`config.mk`:
```
export PLATFORM = asap7
export DESIGN_NAME = uart_phy
export DESIGN_NICKNAME = d
export VERILOG_FILES = /design/src/rtl/uart_pkg.sv /design/src/rtl/uart_bit_timer.sv /design/src/rtl/uart_phy.sv
export SDC_FILE = /design/constraint.sdc
export NUM_CORES = 1
export LEC_CHECK = 0
export BUFFER_PORTS_ARGS = -buffer_cell BUFx2_ASAP7_75t_R
export CAP_MARGIN = 20
export CORE_ASPECT_RATIO = 1.1
export CORE_MARGIN = 1
export CORE_UTILIZATION = 30
export CORNER = TC
export CTS_BUF_LIST = BUFx4_ASAP7_75t_R BUFx8_ASAP7_75t_R
export DETAILED_ROUTE_END_ITERATION = 12
export PLACE_DENSITY = 0.53
export SLEW_MARGIN = 5
export SYNTH_ARGS = -nofsm -noshare
export SYNTH_HDL_FRONTEND = slang
export SYNTH_SLANG_ARGS = --single-unit
```
`constraint.sdc`:
```
# times in ps, capacitances in fF
create_clock -name clk -period 230 [get_ports clk]
set_input_delay 34.5 -clock clk [delete_from_list [all_inputs] [get_ports clk]]
set_output_delay 34.5 -clock clk [all_outputs]
set_load 1 [all_outputs]
```
`src/rtl/uart_pkg.sv`:
```
`default_nettype none
// ============================================================================
// Module      : uart_pkg
// Description : Shared types and constants for the uart_phy serial engine.
//               Optional even parity is enabled by defining UART_PARITY_EN.
// Revision    : 1.0 - initial release
// ============================================================================
package uart_pkg;

    localparam int UART_DATA_BITS = 8;

`ifdef UART_PARITY_EN
    // start + data + parity + stop
    localparam int UART_FRAME_BITS = UART_DATA_BITS + 3;

    typedef enum logic [2:0] {
        TX_IDLE  = 3'd0,
        TX_START = 3'd1,
        TX_DATA  = 3'd2,
        TX_PAR   = 3'd3,
        TX_STOP  = 3'd4
    } uart_tx_state_t;

    typedef enum logic [2:0] {
        RX_IDLE  = 3'd0,
        RX_START = 3'd1,
        RX_DATA  = 3'd2,
        RX_PAR   = 3'd3,
        RX_STOP  = 3'd4
    } uart_rx_state_t;
`else
    // start + data + stop
    localparam int UART_FRAME_BITS = UART_DATA_BITS + 2;

    typedef enum logic [2:0] {
        TX_IDLE  = 3'd0,
        TX_START = 3'd1,
        TX_DATA  = 3'd2,
        TX_STOP  = 3'd4
    } uart_tx_state_t;

    typedef enum logic [2:0] {
        RX_IDLE  = 3'd0,
        RX_START = 3'd1,
        RX_DATA  = 3'd2,
        RX_STOP  = 3'd4
    } uart_rx_state_t;
`endif

endpackage
`default_nettype wire

```
`src/rtl/uart_bit_timer.sv`:
```
`default_nettype none
// ============================================================================
// Module      : uart_bit_timer
// Description : Down-counting bit timer. Loading value N makes expire assert
//               N cycles later; the count holds at zero instead of wrapping.
// Revision    : 1.0 - initial release
// ============================================================================
module uart_bit_timer #(
    parameter int WIDTH = 3
) (
    input  logic             clk,
    input  logic             rstn,
    input  logic             load,
    input  logic [WIDTH-1:0] load_val,
    output logic             expire
);

    logic [WIDTH-1:0] r_cnt;

    // Load on request, otherwise count down and saturate at zero
    always_ff @(posedge clk or negedge rstn) begin
        if (!rstn) begin
            r_cnt <= '0;
        end else if (load) begin
            r_cnt <= load_val;
        end else if (r_cnt != '0) begin
            r_cnt <= r_cnt - WIDTH'(1);
        end
    end

    assign expire = (r_cnt == '0);

endmodule
`default_nettype wire

```
`src/rtl/uart_phy.sv`:
```
`default_nettype none
// ============================================================================
// Module      : uart_phy
// Description : 8N1 UART serialiser/deserialiser behind the AHB-UART bridge.
//               Define UART_PARITY_EN for 8E1 framing (even parity bit).
// Revision    : 1.0 - initial release
// ============================================================================
module uart_phy
    import uart_pkg::*;
#(
    parameter int CLK_DIV = 868
) (
    input  logic       clk,
    input  logic       rstn,
    input  logic       tx_valid,
    input  logic [7:0] tx_data,
    output logic       tx_ready,
    input  logic       rx_ready,
    output logic       rx_valid,
    output logic [7:0] rx_data,
    output logic       rx_frame_err,
    output logic       rx_overrun,
    output logic       txd,
    input  logic       rxd
);

    localparam int TW = $clog2(CLK_DIV);
    // A load of N expires N cycles later, so a full bit needs CLK_DIV-1
    localparam logic [TW-1:0] c_bit_reload  = TW'(CLK_DIV - 1);
    // Mid-bit offset, less one cycle for the edge-detect flop and one for the load
    localparam logic [TW-1:0] c_half_reload = TW'(CLK_DIV / 2 - 2);
    localparam logic [2:0]    c_last_bit    = 3'(UART_DATA_BITS - 1);

    // ------------------------------------------------------------------ TX
    uart_tx_state_t r_tx_state;
    logic [7:0]     r_tx_shreg;
    logic [2:0]     r_tx_idx;
    logic           r_txd;
    logic           w_tx_load;
    logic           w_tx_expire;
`ifdef UART_PARITY_EN
    logic           r_tx_par;
`endif

    assign tx_ready  = (r_tx_state == TX_IDLE);
    assign txd       = r_txd;
    assign w_tx_load = (r_tx_state == TX_IDLE) ? tx_valid : w_tx_expire;

    uart_bit_timer #(.WIDTH(TW)) u_tx_timer (
        .clk      (clk),
        .rstn     (rstn),
        .load     (w_tx_load),
        .load_val (c_bit_reload),
        .expire   (w_tx_expire)
    );

    // TX frame sequencer; txd is registered so each level lasts a full bit
    always_ff @(posedge clk or negedge rstn) begin
        if (!rstn) begin
            r_tx_state <= TX_IDLE;
            r_tx_shreg <= 8'h00;
            r_tx_idx   <= 3'd0;
            r_txd      <= 1'b1;
`ifdef UART_PARITY_EN
            r_tx_par   <= 1'b0;
`endif
        end else begin
            case (r_tx_state)
                TX_IDLE: begin
                    if (tx_valid) begin
                        r_tx_shreg <= tx_data;
                        r_tx_idx   <= 3'd0;
                        r_txd      <= 1'b0;
                        r_tx_state <= TX_START;
`ifdef UART_PARITY_EN
                        r_tx_par   <= ^tx_data;
`endif
                    end
                end
                TX_START: begin
                    if (w_tx_expire) begin
                        r_txd      <= r_tx_shreg[0];
                        r_tx_shreg <= r_tx_shreg >> 1;
                        r_tx_state <= TX_DATA;
                    end
                end
                TX_DATA: begin
                    if (w_tx_expire) begin
                        if (r_tx_idx == c_last_bit) begin
`ifdef UART_PARITY_EN
                            r_txd      <= r_tx_par;
                            r_tx_state <= TX_PAR;
`else
                            r_txd      <= 1'b1;
                            r_tx_state <= TX_STOP;
`endif
                        end else begin
                            r_txd      <= r_tx_shreg[0];
                            r_tx_shreg <= r_tx_shreg >> 1;
                            r_tx_idx   <= r_tx_idx + 3'd1;
                        end
                    end
                end
`ifdef UART_PARITY_EN
                TX_PAR: begin
                    if (w_tx_expire) begin
                        r_txd      <= 1'b1;
                        r_tx_state <= TX_STOP;
                    end
                end
`endif
                TX_STOP: begin
                    if (w_tx_expire) begin
                        r_tx_state <= TX_IDLE;
                    end
                end
                default: begin
                    r_txd      <= 1'b1;
                    r_tx_state <= TX_IDLE;
                end
            endcase
        end
    end

    // ------------------------------------------------------------------ RX
    logic [1:0]     r_sync;
    logic           r_rxs_prev;
    logic           w_rxs;
    uart_rx_state_t r_rx_state;
    logic [7:0]     r_rx_shreg;
    logic [2:0]     r_rx_idx;
    logic           r_rx_valid;
    logic [7:0]     r_rx_data;
    logic           r_rx_frame_err;
    logic           r_rx_overrun;
    logic           w_rx_fall;
    logic           w_rx_load;
    logic [TW-1:0]  w_rx_load_val;
    logic           w_rx_expire;
    logic           w_rx_accept;
    logic           w_stop_ok;
`ifdef UART_PARITY_EN
    logic           r_rx_par_bad;
`endif

    assign w_rxs         = r_sync[1];
    assign w_rx_fall     = r_rxs_prev && !w_rxs;
    assign w_rx_accept   = r_rx_valid && rx_ready;
    assign w_rx_load     = (r_rx_state == RX_IDLE) ? w_rx_fall : w_rx_expire;
    assign w_rx_load_val = (r_rx_state == RX_IDLE) ? c_half_reload : c_bit_reload;
`ifdef UART_PARITY_EN
    assign w_stop_ok     = w_rxs && !r_rx_par_bad;
`else
    assign w_stop_ok     = w_rxs;
`endif

    assign rx_valid      = r_rx_valid;
    assign rx_data       = r_rx_data;
    assign rx_frame_err  = r_rx_frame_err;
    assign rx_overrun    = r_rx_overrun;

    uart_bit_timer #(.WIDTH(TW)) u_rx_timer (
        .clk      (clk),
        .rstn     (rstn),
        .load     (w_rx_load),
        .load_val (w_rx_load_val),
        .expire   (w_rx_expire)
    );

    // Two-flop synchroniser plus a delayed copy for falling-edge detection
    always_ff @(posedge clk or negedge rstn) begin
        if (!rstn) begin
            r_sync     <= 2'b11;
            r_rxs_prev <= 1'b1;
        end else begin
            r_sync     <= {r_sync[0], rxd};
            r_rxs_prev <= r_sync[1];
        end
    end

    // RX frame sequencer and bridge-side handshake
    always_ff @(posedge clk or negedge rstn) begin
        if (!rstn) begin
            r_rx_state     <= RX_IDLE;
            r_rx_shreg     <= 8'h00;
            r_rx_idx       <= 3'd0;
            r_rx_valid     <= 1'b0;
            r_rx_data      <= 8'h00;
            r_rx_frame_err <= 1'b0;
            r_rx_overrun   <= 1'b0;
`ifdef UART_PARITY_EN
            r_rx_par_bad   <= 1'b0;
`endif
        end else begin
            r_rx_frame_err <= 1'b0;
            r_rx_overrun   <= 1'b0;
            if (w_rx_accept) begin
                r_rx_valid <= 1'b0;
            end
            case (r_rx_state)
                RX_IDLE: begin
                    if (w_rx_fall) begin
                        r_rx_state <= RX_START;
                    end
                end
                RX_START: begin
                    if (w_rx_expire) begin
                        if (w_rxs) begin
                            r_rx_state <= RX_IDLE;
                        end else begin
                            r_rx_idx   <= 3'd0;
                            r_rx_state <= RX_DATA;
                        end
                    end
                end
                RX_DATA: begin
                    if (w_rx_expire) begin
                        r_rx_shreg <= {w_rxs, r_rx_shreg[7:1]};
                        if (r_rx_idx == c_last_bit) begin
`ifdef UART_PARITY_EN
                            r_rx_state <= RX_PAR;
`else
                            r_rx_state <= RX_STOP;
`endif
                        end else begin
                            r_rx_idx <= r_rx_idx + 3'd1;
                        end
                    end
                end
`ifdef UART_PARITY_EN
                RX_PAR: begin
                    if (w_rx_expire) begin
                        r_rx_par_bad <= (w_rxs != ^r_rx_shreg);
                        r_rx_state   <= RX_STOP;
                    end
                end
`endif
                RX_STOP: begin
                    if (w_rx_expire) begin
                        r_rx_state <= RX_IDLE;
                        if (w_stop_ok) begin
                            // An accept in this cycle frees the holding slot first
                            if (!r_rx_valid || w_rx_accept) begin
                                r_rx_data  <= r_rx_shreg;
                                r_rx_valid <= 1'b1;
                            end else begin
                                r_rx_overrun <= 1'b1;
                            end
                        end else begin
                            r_rx_frame_err <= 1'b1;
                        end
                    end
                end
                default: begin
                    r_rx_state <= RX_IDLE;
                end
            endcase
        end
    end

endmodule
`default_nettype wire

```
== Word level (Yosys, flattened, before mapping) ==
Cells that the tools add are included.
W data, S select, Z words.

* Flip-flop bits (word level): 63
* Bits in latches: 0
* RAM bits: 0
* Bits in read-only memories: 0
* Bits of input ports: 13
* Output and inout bits: 13
* Logic and storage cells: 116
* Memories: 0

* Add/sub/neg operators: 4
* Multiply operators: 0
* Div/mod/pow operators: 0
* Order comparisons: 0
* Equality and inequality tests: 21
* Shift-type cells: 0
* Muxes and demuxes: 51
* Bitwise operators: 1
* Reductions and logical operators: 24

{| class="wikitable"
|+ Operators with widths
! kind !! count
|-
| $mux W3 || 17
|-
| $mux W10 || 5
|-
| $mux W8 || 4
|-
| $ne A2 B2 Y1 const B || 13
|-
| $pmux W3 S4 || 2
|-
| $pmux W8 S3 || 1
|-
| $logic_not A10 Y1 || 2
|-
| $reduce_and A5 Y1 || 4
|-
| $reduce_bool A10 Y1 || 2
|-
| $sub A10 B1 Y10 const B || 2
|-
| $mux W1 || 18
|-
| $eq A3 B3 Y1 const B || 4
|-
| $pmux W3 S2 || 2
|-
| $reduce_and A4 Y1 || 3
|-
| $reduce_bool A2 Y1 || 4
|-
| $add A3 B1 Y3 const B || 2
|-
| $eq A3 B1 Y1 const B || 2
|-
| $eq A3 B2 Y1 const B || 2
|-
| $logic_not A3 Y1 || 2
|-
| $pmux W1 S4 || 1
|-
| $reduce_bool A3 Y1 || 1
|-
| $logic_and A1 B1 Y1 || 2
|-
| $logic_not A1 Y1 || 2
|-
| $mux W2 || 1
|-
| other kinds (3) || 3
|}

== Logic depth before layout (Yosys ltp) ==
Gate-level depths: netlist of run 1.

* Depth in word-level cells: 6
* Mapped depth: 6
* Gate-level depth less buffers: 5

== Modules after synthesis ==
A second synthesis of run 1 with hierarchy kept.

* Cell total of the unflattened synthesis: 324
* Area total of the unflattened synthesis: 49.076 um^2

{| class="wikitable"
|+ By module, submodules not included
! module !! times used !! cells an instance !! area each (um^2) !! seq. area each (um^2)
|-
| uart_phy || 1 || 218 || 32.018 || 16.300
|-
| uart_bit_timer || 2 || 53 || 8.529 || 3.791
|}

== Worst setup path after synthesis of run 1 ==
No wires, ideal clock.

* Kind: register to register
* Start: register u_rx_timer.r_cnt[0]
* End: register r_rx_state[2]
* Setup time: 18.8 ps
* Arrival time: 235.4 ps
* Data required time: 211.2 ps
* Slack: -24.2 ps
* Cell stages (with the launch flop): 6
* Buffers on the path: 1
* Period minus slack after synthesis: 254.2 ps
* Cells stage by stage: DFFASRHQNx1 -> AND5x2 -> AND3x1 -> BUFx6f -> AND5x1 -> AO21x2

* Cells in the longest elaborated chain, start to end: 3
* Elaborated cells on any way between the ends: 5
* Classes of those cells: eq/ne (3); reduce/logical (2)

{| class="wikitable"
|+ RTL lines
! item !! line !! text
|-
| start: declaration || uart_bit_timer.sv:18 || <nowiki>logic [WIDTH-1:0] r_cnt;</nowiki>
|-
| start signal: assignment || uart_bit_timer.sv:25 || <nowiki>r_cnt <= load_val;</nowiki>
|-
| start signal: assignment || uart_bit_timer.sv:27 || <nowiki>r_cnt <= r_cnt - WIDTH'(1);</nowiki>
|-
| $logic_not A10 Y1 * || uart_bit_timer.sv:31 || <nowiki>assign expire = (r_cnt == '0);</nowiki>
|-
| $ne A2 B2 Y1 (no source line) || n/a ||
|-
| $reduce_and A5 Y1 (no source line) * || n/a ||
|-
| end signal: assignment || uart_phy.sv:184 || <nowiki>r_rx_state <= RX_IDLE;</nowiki>
|-
| end signal: assignment || uart_phy.sv:203 || <nowiki>r_rx_state <= RX_START;</nowiki>
|-
| end signal: assignment || uart_phy.sv:209 || <nowiki>r_rx_state <= RX_IDLE;</nowiki>
|-
| end: declaration || uart_phy.sv:129 || <nowiki>uart_rx_state_t r_rx_state;</nowiki>
|}

Every way passes the cells marked *; elsewhere a longest branch is shown, timed or not.
A chain may end at the register's enable or synchronous reset.

== Final worst setup path of run 1 ==
* Start: register r_tx_state[1]
* End: output port tx_ready

* Cells in the longest elaborated chain, start to end: 1

{| class="wikitable"
|+ RTL lines
! item !! line !! text
|-
| start: declaration || uart_phy.sv:35 || <nowiki>uart_tx_state_t r_tx_state;</nowiki>
|-
| start signal: assignment || uart_phy.sv:60 || <nowiki>r_tx_state <= TX_IDLE;</nowiki>
|-
| start signal: assignment || uart_phy.sv:74 || <nowiki>r_tx_state <= TX_START;</nowiki>
|-
| start signal: assignment || uart_phy.sv:84 || <nowiki>r_tx_state <= TX_DATA;</nowiki>
|-
| $logic_not A3 Y1 || uart_phy.sv:45 || <nowiki>assign tx_ready = (r_tx_state == TX_IDLE);</nowiki>
|-
| end: declaration || uart_phy.sv:17 || <nowiki>output logic tx_ready,</nowiki>
|}

No other way between the ends.

==> results.toml, run 1 <==
[outcome]
outcome = "complete, but fails checks"
violations_in_the_final_reports = "setup timing"

[power]
switching_share_pct = 35.6
share_seq_of_total_power_pct = 37.6
power.switching_uw = 372
clockPowerShare_pct = 21.0
internal-power_uw = 674
cellLeakagePower_uw = 0.0645
power.total_uw = 1050
powerDensity_nw_per_um2 = 14900
power.share.combinational_pct = 41.4
vdd.ir_drop.worst_mv = 3.15

[floorplanning]
die_area_sq_um = 228
core_region_area_sq_um = 168
chipHeight_um = 15.7
die_w_um = 14.5
floorplan.initialDensity_pct = 30.7
design.portCount = 26
floorplan.rows = 50

[timing]
final_count_of_pins_violating_max_slew = 0
report.final.setup_viol = 46
unrepaired_setup_endpoints_after_global_routing = "true"
max_clock_freq_mhz = 3730
relative_slew_margins_pct = 67.4
period_needed_ps = 268
final.setup.worst_slack_ps = -38.4
fin_hold_ws_ps = 7.91
ratio_of_final_minimum_period_to_clock_period_pct = 117
timing.final.hold_violations = 0
final.setup_skew_ps = 4.63
worst_tran_pin_value_ps = 104

[cts]
cts-buffers-inserted = 9
clock_latency_ps = 65
htree_levels = 3
maximum_number_of_buffers_from_clock_root_to_sink = 2
clock_tree_from_tritoncts = "built"
cts-root-buf = "BUFx4_ASAP7_75t_R"
numClockSinks = 63
clkSlewWorstSetupHoldPaths_ps = 23

[drt]
routed_via_density = 6.06
count_of_routing_violations_after_the_opening_detailed_route_iteration = 98
routedWlPerCell_um = 1.67
final_antenna_net_count = 0
drt_drc_violations_left = 0
totalWireLength_mm = 1.03
dr.pass1.iters = 4
count_of_vias_placed_by_the_detailed_router = 3728

[logic_synthesis]
synth_area_sq_um = 51.5
synth.lib_cells_used.distinct = 46
share_of_yosys_cell_area_claimed_by_the_top_area_cell_type_pct = 46.3
ys.warnings.count = 1
postSynthRegisterBits = 63
synth_largest_area_cell = "DFFASRHQNx1_ASAP7_75t_R"
post_synth.cell_area_avg_sq_um = 0.155
netlist_top_cells_area = "DFFASRHQNx1_ASAP7_75t_R 46%, AND3x1_ASAP7_75t_R 5.6%, OA21x2_ASAP7_75t_R 5.0%"
postSynthCellCount = 332
seq_area_frac_synth_pct = 46.3

[place]
dpl.hpwl_um = 716
gp_routability_congestion = 0.517
io_buffers = 25

[setup_path]
end_kind = "output port"
timing.critical_path.slowest_cell_delay_ps = 66
timing.critical_path.fanout_max = 2
worst-r2r-setup-slack_ps = -37
cp_cell_sequence = "BUFx3, NAND3x2, BUFx6f, INVx5, BUFx6f, BUFx6f"
cp_dominant_cell_by_count = "BUFx6f_ASAP7_75t_R"
worst_r2r_start = "r_tx_state[1]"
worst_setup_path_start_kind = "flip-flop"
worst_ep_arrival_time_ps = 234
crit_required_ps = 196
timing_worst_setup_path_type = "reg -> out"
crit_start = "r_tx_state[1]"
worst_path_max_delay_cell = "DFFASRHQNx1_ASAP7_75t_R"

[global_routing]
first_global_vias = 3533
largest_net_degree_at_the_start_of_global_routing = 20
track_usage_pct = 5.73
grt_first_pass_wirelength_mm = 1.68
globalRoute.totalOverflow = 0

[flow_run]
maxCapViolations = 0

[worst_hold_path]
min_delay_src = "tx_data[7]"
hold_class = "in -> reg"

[cells_and_area]
area.growth.synth_to_final_pct = 36.0
layout.nets = 523
n_fill_cell = 819
drive_above_1_share_pct = 43.9
antennaDiodeCount = 0
post-route-util_pct = 41.8
[final timing paths]
check	to	cells past startpoint
setup / recovery	tx_ready	6
hold reg to reg	r_sync[1]	1
setup reg to reg	u_tx_timer.r_cnt[1]	9
min in group asynchronous	rx_valid	3
max in group asynchronous	r_tx_idx[2]	4
hold / removal	r_tx_shreg[7]	3
[through the flow]
stage               TNS [ps]  cells  instance area (sq um)  setup slack [ps]
finish                  -666    615                   70.1             -38.4
detailed placement      -630    564                   63.2             -28.1
floorplan               -475    394                   54.4             -23.1
CTS                     -349    607                   68.7             -37.5
global placement        -564    564                   63.2             -26.1
global route            -929    615                   70.1             -47.4
[metal layers]
| metal | GRT usage (%) | wire length (um) | up-vias |
|---|---|---|---|
| M7 | 0 | 0 | - |
| M6 | 0 | 0 | 2 |
| M5 | 1.07 | 14 | 2 |
| M4 | 2.32 | 55 | 20 |
| M3 | 12.1 | 550 | 105 |
| M2 | 12.3 | 408 | 2134 |
| M1 | - | - | 1465 |
[critical path, delay by kind of cell, from the launching register on]
family,cells,cell delay [ps]
buffers and inverters,5,86
and+or+nand+nor,1,17
DFF,1,66
[Yosys cell counts (all sizes together)]
| library cell | instances |
|---|---|
| AOI211 | 1 |
| AO32 | 3 |
| XOR2 | 1 |
| NAND2 | 10 |
| TIEHI | 1 |
| AOI21 | 20 |
| DFFASRHQN | 63 |
| OA211 | 9 |
| AND2 | 9 |
| OR5 | 1 |
| AO31 | 7 |
| AO221 | 2 |
| OA22 | 1 |
| AOI22 | 1 |
| AND4 | 10 |
| XNOR2 | 3 |
| OA31 | 1 |
| OR3 | 11 |
| OA21 | 25 |
| OAI22 | 3 |
| BUF | 18 |
| OAI21 | 5 |
| AOI221 | 1 |
| AO21 | 23 |
| NAND3 | 5 |
| OR2 | 2 |
| OR4 | 1 |
| AND5 | 6 |
| AND3 | 33 |
| AO211 | 1 |
| INV | 41 |
| NOR2 | 13 |
| AO22 | 1 |
[kinds of logic after synthesis]
| kind of cell | count (synthesis) | synth area share (%) |
|---|---|---|
| xor gates and xnor gates | 4 | 1.24 |
| buffers and inverters | 59 | 7.58 |
| and+or+nand+nor | 101 | 20.5 |
| other | 1 | 0.0849 |
| DFF | 63 | 46.3 |
| AOI/OAI and AO/OA | 104 | 24.3 |
[power groups by stage]
stage | Combinational [uW] | Clock, uW | Sequential (uW)
after detailed placement | 385 | 0 | 403
after global placement | 383 | 0 | 403
after CTS | 417 | 224 | 395
final | 433 | 220 | 394
after global routing | 454 | 236 | 399
after floorplan | 254 | 0 | 420
[sequential cells by signal, indices dropped and copies added, names as in the netlist]
register and count:
r_rx_idx 3, r_tx_state 3, r_tx_shreg 8, r_rxs_prev 1, r_tx_idx 3, rx_overrun 1, r_rx_state 3, r_sync 2
txd 1, u_rx_timer.r_cnt 10, rx_frame_err 1, rx_valid 1, rx_data 8, r_rx_shreg 8, u_tx_timer.r_cnt 10
[placed cells by master, fill, tap and decap left out, drive strengths merged, types with 6 or more instances in the layout]
| master | synthesis | final |
|---|---|---|
| AND2 | 9 | 9 |
| AND3 | 33 | 34 |
| AND4 | 10 | 10 |
| AND5 | 6 | 6 |
| AO21 | 23 | 23 |
| AO31 | 7 | 7 |
| AOI21 | 20 | 20 |
| BUF | 18 | 130 |
| DFFASRHQN | 63 | 63 |
| INV | 41 | 48 |
| NAND2 | 10 | 11 |
| NOR2 | 13 | 13 |
| OA21 | 25 | 25 |
| OA211 | 9 | 9 |
| OR3 | 11 | 11 |
| TIEHI | 1 | 63 |
[area by class of cell]
cell class              count  area (sq um)  share of cell area, %
clock inverters             7         0.583                  0.832
repair buffers            121          12.0                   17.1
multi-input cells         211          25.2                   36.0
clock buffers               9         0.919                   1.31
flip-flops and latches     63          23.9                   34.1
well taps                 100          2.92                   4.16
inverters                  41          1.87                   2.66
tie cells                  63          2.76                   3.93
[repair_timing]
action | CTS | global route
cloned | 1 | 2
resized for setup | 37 | 17
endpoints found under the setup margin | 53 | 59
pin swaps | 21 | 19
endpoints found under the hold margin | 16 | 1
hold buffers | 8 | 1
setup buffers | 18 | 5
Power figures use the tool's default switching activity.
==> inputs of run 2 (changes only) <==
Settings changed: ABC_AREA from default to 1.
==> run 2 against run 1 <==
- largest cell class unchanged
- flip-flop and latch count stayed put
- critical endpoint is now r_tx_shreg[4]
- non-clock buffer count is 6 lower
- the run still ends with setup timing unresolved
- clock-buffer cell count stayed put
==> results.toml, run 2 <==
[floorplanning]
floorplan.initialDensity_pct = 30.9
floorplan.rows = 49
core_region_area_sq_um = 162
chipHeight_um = 15.5
die_w_um = 14.3
design.portCount = 26
die_area_sq_um = 222

[cts]
clock_latency_ps = 63
maximum_number_of_buffers_from_clock_root_to_sink = 2
htree_levels = 3
clock_tree_from_tritoncts = "built"
cts-root-buf = "BUFx4_ASAP7_75t_R"
clkSlewWorstSetupHoldPaths_ps = 23
cts-buffers-inserted = 9
numClockSinks = 63

[cells_and_area]
antennaDiodeCount = 0
post-route-util_pct = 41.9
area.growth.synth_to_final_pct = 35.7
final_common_cell = "BUFx3_ASAP7_75t_R"
drive_above_1_share_pct = 40.1
regs_by_ff_count = "u_rx_timer.r_cnt x10, u_tx_timer.r_cnt x10"
n_fill_cell = 851
layout.nets = 524
layout.cells.most_common_list = "71 x BUFx3_ASAP7_75t_R, 63 x DFFASRHQNx1_ASAP7_75t_R, 63 x TIEHIx1_ASAP7_75t_R, 50 x OAI21x1_ASAP7_75t_R, 41 x INVx1_ASAP7_75t_R"

[power]
cellLeakagePower_uw = 0.0539
power.total_uw = 1610
powerDensity_nw_per_um2 = 23700
vdd.ir_drop.worst_mv = 6.51

[logic_synthesis]
synth_largest_area_cell = "DFFASRHQNx1_ASAP7_75t_R"
most_common_flop_cell_mapped_by_yosys = "DFFASRHQNx1_ASAP7_75t_R"
ys.warnings.count = 1
netlist_top_cells_area = "DFFASRHQNx1_ASAP7_75t_R 48%, OAI21x1_ASAP7_75t_R 12%, NAND2x1_ASAP7_75t_R 5.4%"
post_synth_most_frequent_cells = "63 x DFFASRHQNx1_ASAP7_75t_R, 50 x OAI21x1_ASAP7_75t_R, 44 x INVx1_ASAP7_75t_R, 31 x NAND2x1_ASAP7_75t_R, 20 x AND3x1_ASAP7_75t_R"
synth.most_common_cell = "DFFASRHQNx1_ASAP7_75t_R"
postSynthRegisterBits = 63
postSynthCellCount = 327
share_of_yosys_cell_area_claimed_by_the_top_area_cell_type_pct = 47.7
async_reset_ff_share_pct = 100
post_synth.cell_area_avg_sq_um = 0.153
synth.lib_cells_used.distinct = 33
synth_area_sq_um = 50.0
seq_area_frac_synth_pct = 47.7

[timing]
relative_slew_margins_pct = 61.8
final.setup.worst_slack_ps = -21.8
worst_tran_pin_value_ps = 122
unrepaired_setup_endpoints_after_global_routing = "true"
max_clock_freq_mhz = 3970
final.setup_skew_ps = 4.52
report.final.setup_viol = 54
period_needed_ps = 252
ratio_of_final_minimum_period_to_clock_period_pct = 109
final_count_of_pins_violating_max_slew = 0
timing.final.hold_violations = 0

[setup_path]
worst_r2r_start = "r_tx_state[1]"
worst_ep_arrival_time_ps = 309
timing_worst_setup_path_type = "reg -> reg"
timing.critical_path.fanout_max = 7
worst_setup_path_start_kind = "flip-flop"
end_kind = "flip-flop"
crit_required_ps = 287
crit_start = "r_tx_state[1]"

[drt]
wl_m4_um = 37
m2Wirelength_um = 345
top_layer = "M5"
final_antenna_net_count = 0
count_of_routing_violations_after_the_opening_detailed_route_iteration = 57
dr.pass1.iters = 4
routed_via_density = 5.46
drt_drc_violations_left = 0
count_of_vias_placed_by_the_detailed_router = 3353
totalWireLength_um = 845
routedWlPerCell_um = 1.38
m3WireLength_um = 438

[global_routing]
first_global_vias = 3250
globalRoute.totalOverflow = 0
grt_first_pass_wirelength_mm = 1.45
largest_net_degree_at_the_start_of_global_routing = 26
track_usage_pct = 5.04

[place]
dpl.hpwl_um = 633
dpl_worst_slack_ps = -24.3
io_buffers = 25
gp_routability_congestion = 0.531

[worst_hold_path]
hold_class = "in -> async"

[outcome]
violations_in_the_final_reports = "setup timing"
outcome = "complete, but fails checks"

[flow_run]
maxCapViolations = 0
-- run 2: repair_timing --
item / 4_1_cts / 5_1_grt
hold endpoints to repair: 19 / 1
pin swaps: 21 / 12
endpoints found under the setup margin: 57 / 61
gates resized for setup: 19 / 11
hold buffers: 5 / 1
cloned: 2 / 0
setup buffers: 9 / 5
-- run 2: cell families after synthesis --
logic type | count (synthesis) | share of synthesized area, %
AO/OA/AOI/OAI | 84 | 18.7
XOR/XNOR | 13 | 4.17
buffers and inverters | 53 | 5.71
flip-flops | 63 | 47.7
other | 1 | 0.0874
AND/OR/NAND/NOR | 113 | 23.6
-- run 2: layout make-up --
| cell class | count | area, sq um | area share, % |
|---|---|---|---|
| repair buffers | 115 | 10.4 | 15.3 |
| clock inverters | 7 | 0.583 | 0.859 |
| clock buffers | 9 | 0.919 | 1.35 |
| multi-input cells | 210 | 24.1 | 35.5 |
| flip-flops and latches | 63 | 23.9 | 35.2 |
| repair inverters | 1 | 0.0729 | 0.107 |
| well taps | 98 | 2.86 | 4.21 |
| tie cells | 63 | 2.76 | 4.06 |
| inverters | 48 | 2.33 | 3.44 |
-- run 2: path summary, 6_finish.rpt --
| check | to | slack, ps | cells after the start |
|---|---|---|---|
| worst min register to register | r_sync[1] | 46 | 1 |
| worst min-delay path | r_rx_shreg[4] | 1 | 2 |
| worst max-delay path | r_tx_shreg[4] | -22 | 8 |
| max in group asynchronous | r_tx_state[2] | 146 | 3 |
| worst max register to register | r_tx_shreg[4] | -22 | 8 |
| min in group clk | r_tx_shreg[7] | 7 | 4 |
-- run 2: worst max-delay path: stages (launching register included) --
cell and delay, ps:
DFFASRHQNx1_ASAP7_75t_R 74, INVx1_ASAP7_75t_R 22, AND3x4_ASAP7_75t_R 35, NOR2x2_ASAP7_75t_R 22
BUFx6f_ASAP7_75t_R 31, NAND2x2_ASAP7_75t_R 15, OAI21x1_ASAP7_75t_R 13, NAND3x1_ASAP7_75t_R 16
OAI21x1_ASAP7_75t_R 13
-- run 2: power breakdown --
| group | switching [uW] | internal, uW | total (uW) |
|---|---|---|---|
| sequential | 55.8 | 372 | 428 |
| combinational | 489 | 481 | 970 |
| clock | 129 | 84.3 | 213 |
-- run 2: layer usage --
| metal | up-vias | GRT usage, % |
|---|---|---|
| M7 | - | 0 |
| M5 | 0 | 2.25 |
| M3 | 71 | 10.1 |
| M2 | 1890 | 10.9 |
| M6 | 0 | 0 |
| M4 | 21 | 1.46 |
| M1 | 1371 | - |
-- run 2: metrics by stage --
| step | instances | hold slack [ps] | TNS, ps | area, sq um |
|---|---|---|---|---|
| floorplan | 389 | 7.83 | -1464 | 52.9 |
| global placement | 576 | 40.1 | -632 | 63.3 |
| detailed placement | 576 | 40.0 | -703 | 63.3 |
| CTS | 608 | 0.517 | -671 | 66.9 |
| global route | 614 | 0.0555 | -1240 | 67.9 |
| finish | 614 | 1.01 | -687 | 67.9 |
==> inputs of run 3 (changes only) <==
Settings changed: TNS_END_PERCENT from default to 100.
Clock period 230 ps to 220 ps, I/O delays scaled along.
==> run 3 against run 2 <==
- largest power group unchanged
- design area increased by 1.3%
- via count is 0.33% lower
- critical path depth stayed put
- flip-flop and latch count stayed put
- critical endpoint is now r_tx_shreg[3]
- first-iteration DRC count rose by 53%
- the flow still finishes with violations (setup timing)
- clock power rose by 17%
- largest cell class unchanged
- critical path type unchanged
- clock skew fell by 0.41 ps
- worst setup slack worse by 7.9 ps
==> results.toml, run 3 (synthesis gave the netlist of run 2 again) <==
[outcome]
outcome = "complete, but fails checks"
violations_in_the_final_reports = "setup timing"

[timing]
timing.final.hold_violations = 0
report.final.setup_viol = 61
final.setup.worst_slack_ps = -29.7
final.setup_skew_ps = 4.11
period_needed_ps = 250
fin_hold_ws_ps = 2.31
ratio_of_final_minimum_period_to_clock_period_pct = 114
max_clock_freq_mhz = 4000
final_count_of_pins_violating_max_slew = 0
unrepaired_setup_endpoints_after_global_routing = "true"
relative_slew_margins_pct = 80.2
worst_tran_pin_value_ps = 63.3

[global_routing]
largest_net_degree_at_the_start_of_global_routing = 16
grt_util_m4_pct = 1.58
busiest_layer = "M2"
use_m3_pct = 9.92
globalRoute.totalOverflow = 0
global_route.usage.m2_pct = 10.9
grt_first_pass_wirelength_mm = 1.46
track_usage_pct = 5.03
first_global_vias = 3283

[cells_and_area]
layout.nets = 529
n_fill_cell = 833
layout.area.seq_sq_um = 23.9
area.growth.synth_to_final_pct = 37.5
final_common_cell = "BUFx3_ASAP7_75t_R"
fin_cells = 619
drive_above_1_share_pct = 40.1
post-route-util_pct = 42.4
multiInputGateArea_sq_um = 24.2
layout.cells.most_common_list = "73 x BUFx3_ASAP7_75t_R, 63 x DFFASRHQNx1_ASAP7_75t_R, 63 x TIEHIx1_ASAP7_75t_R, 50 x OAI21x1_ASAP7_75t_R, 38 x INVx1_ASAP7_75t_R"
regs_by_ff_count = "u_rx_timer.r_cnt x10, u_tx_timer.r_cnt x10"
finish.instance_area_sq_um = 68.8
antennaDiodeCount = 0

[floorplanning]
die_area_sq_um = 222
design.portCount = 26
floorplan.initialDensity_pct = 30.9
floorplan.rows = 49
core_region_area_sq_um = 162
die_w_um = 14.3
chipHeight_um = 15.5

[place]
io_buffers = 25
post_detailed_placement_cell_area_sq_um = 63.6
placedCellCount = 579
dpl.hpwl_um = 639
gp_routability_congestion = 0.517

[power]
cellLeakagePower_uw = 0.0556
powerDensity_nw_per_um2 = 25300
clockPowerShare_pct = 14.3
internal-power_uw = 1040
share_seq_of_total_power_pct = 25.8
power.total_uw = 1740
power.share.combinational_pct = 59.9
power.switching_uw = 700
vdd.ir_drop.worst_mv = 6.13
switching_share_pct = 40.2

[cts]
numClockSinks = 63
cts-root-buf = "BUFx4_ASAP7_75t_R"
clkSlewWorstSetupHoldPaths_ps = 21
clock_latency_ps = 63
clock_tree_from_tritoncts = "built"
cts-buffers-inserted = 9
htree_levels = 3
maximum_number_of_buffers_from_clock_root_to_sink = 2

[drt]
count_of_routing_violations_after_the_opening_detailed_route_iteration = 87
count_of_vias_placed_by_the_detailed_router = 3342
final_antenna_net_count = 0
routed_via_density = 5.40
totalWireLength_um = 834
dr.pass1.iters = 2
drt_drc_violations_left = 0
routedWlPerCell_um = 1.35

[worst_hold_path]
hold_class = "in -> async"

[setup_path]
timing.critical_path.fanout_max = 7
timing.critical_path.slowest_cell_delay_ps = 70
end_kind = "flip-flop"
timing_worst_setup_path_type = "reg -> reg"
cp_cell_sequence = "BUFx3, AND3x4, NOR2x2, INVx3, NAND2x2, BUFx6f, NAND3x1, OAI21x1"
worst_ep_arrival_time_ps = 293
crit_required_ps = 264
worst_setup_path_start_kind = "flip-flop"
worst_path_max_delay_cell = "DFFASRHQNx1_ASAP7_75t_R"

[flow_run]
maxCapViolations = 0
-- run 3: power groups by stage --
stage               registers (uW)  logic (uW)  clock network, uW
floorplan                      476         662                  0
global placement               458         924                  0
detailed placement             459         929                  0
CTS                            450        1010                255
global route                   455        1090                266
finish                         449        1040                249
-- run 3: path summary, 6_finish.rpt --
| kind | start | end | slack, ps | cells after the start |
|---|---|---|---|---|
| max | r_tx_state[1] | r_tx_shreg[3] | -30 | 8 |
| min | rstn | r_rx_idx[0] | 2 | 3 |
| max reg2reg | r_tx_state[1] | r_tx_shreg[3] | -30 | 8 |
| min reg2reg | r_sync[0] | r_sync[1] | 47 | 1 |
| max in group asynchronous | rstn | txd | 168 | 3 |
| min in group clk | tx_data[7] | r_tx_shreg[7] | 6 | 4 |
-- run 3: metal layers --
metal | routed length [um] | vias up | part of all wire (%)
M1 | - | 1380 | -
M2 | 344 | 1857 | 41
M3 | 420 | 86 | 50
M4 | 44 | 19 | 5.3
M5 | 24 | 0 | 2.9
M6 | 0 | 0 | 0
M7 | 0 | - | 0
-- run 3: per-stage QoR --
step | setup WS, ps | setup TNS [ps]
floorplan | -52.0 | -2030
global placement | -31.6 | -1230
detailed placement | -32.9 | -1294
CTS | -30.5 | -1229
global route | -39.4 | -1778
finish | -29.7 | -1195
-- run 3: area by class of cell --
cell class	count	share of cell area, %
tap	98	4.15
clock buffer	12	1.99
timing repair inverter	1	0.106
timing repair buffer	120	16.0
tie	63	4.01
multi-input combinational	210	35.1
clock inverter	4	0.509
sequential	63	34.7
inverter	48	3.43
-- run 3: repair_timing --
item / CTS / global route
pin swaps: 22 / 15
hold buffers: 7 / 0
setup endpoints to repair: 61 / 61
setup buffers: 10 / 6
cloned: 2 / 0
endpoints found under the hold margin: 11 / 0
gates resized for setup: 22 / 7
-- run 3: critical path, delay by kind of cell (launching register included) --
kind            cells  cell delay (ps)
simple gates        4               82
flops               1               70
buf+inv             3               67
compound gates      1                9
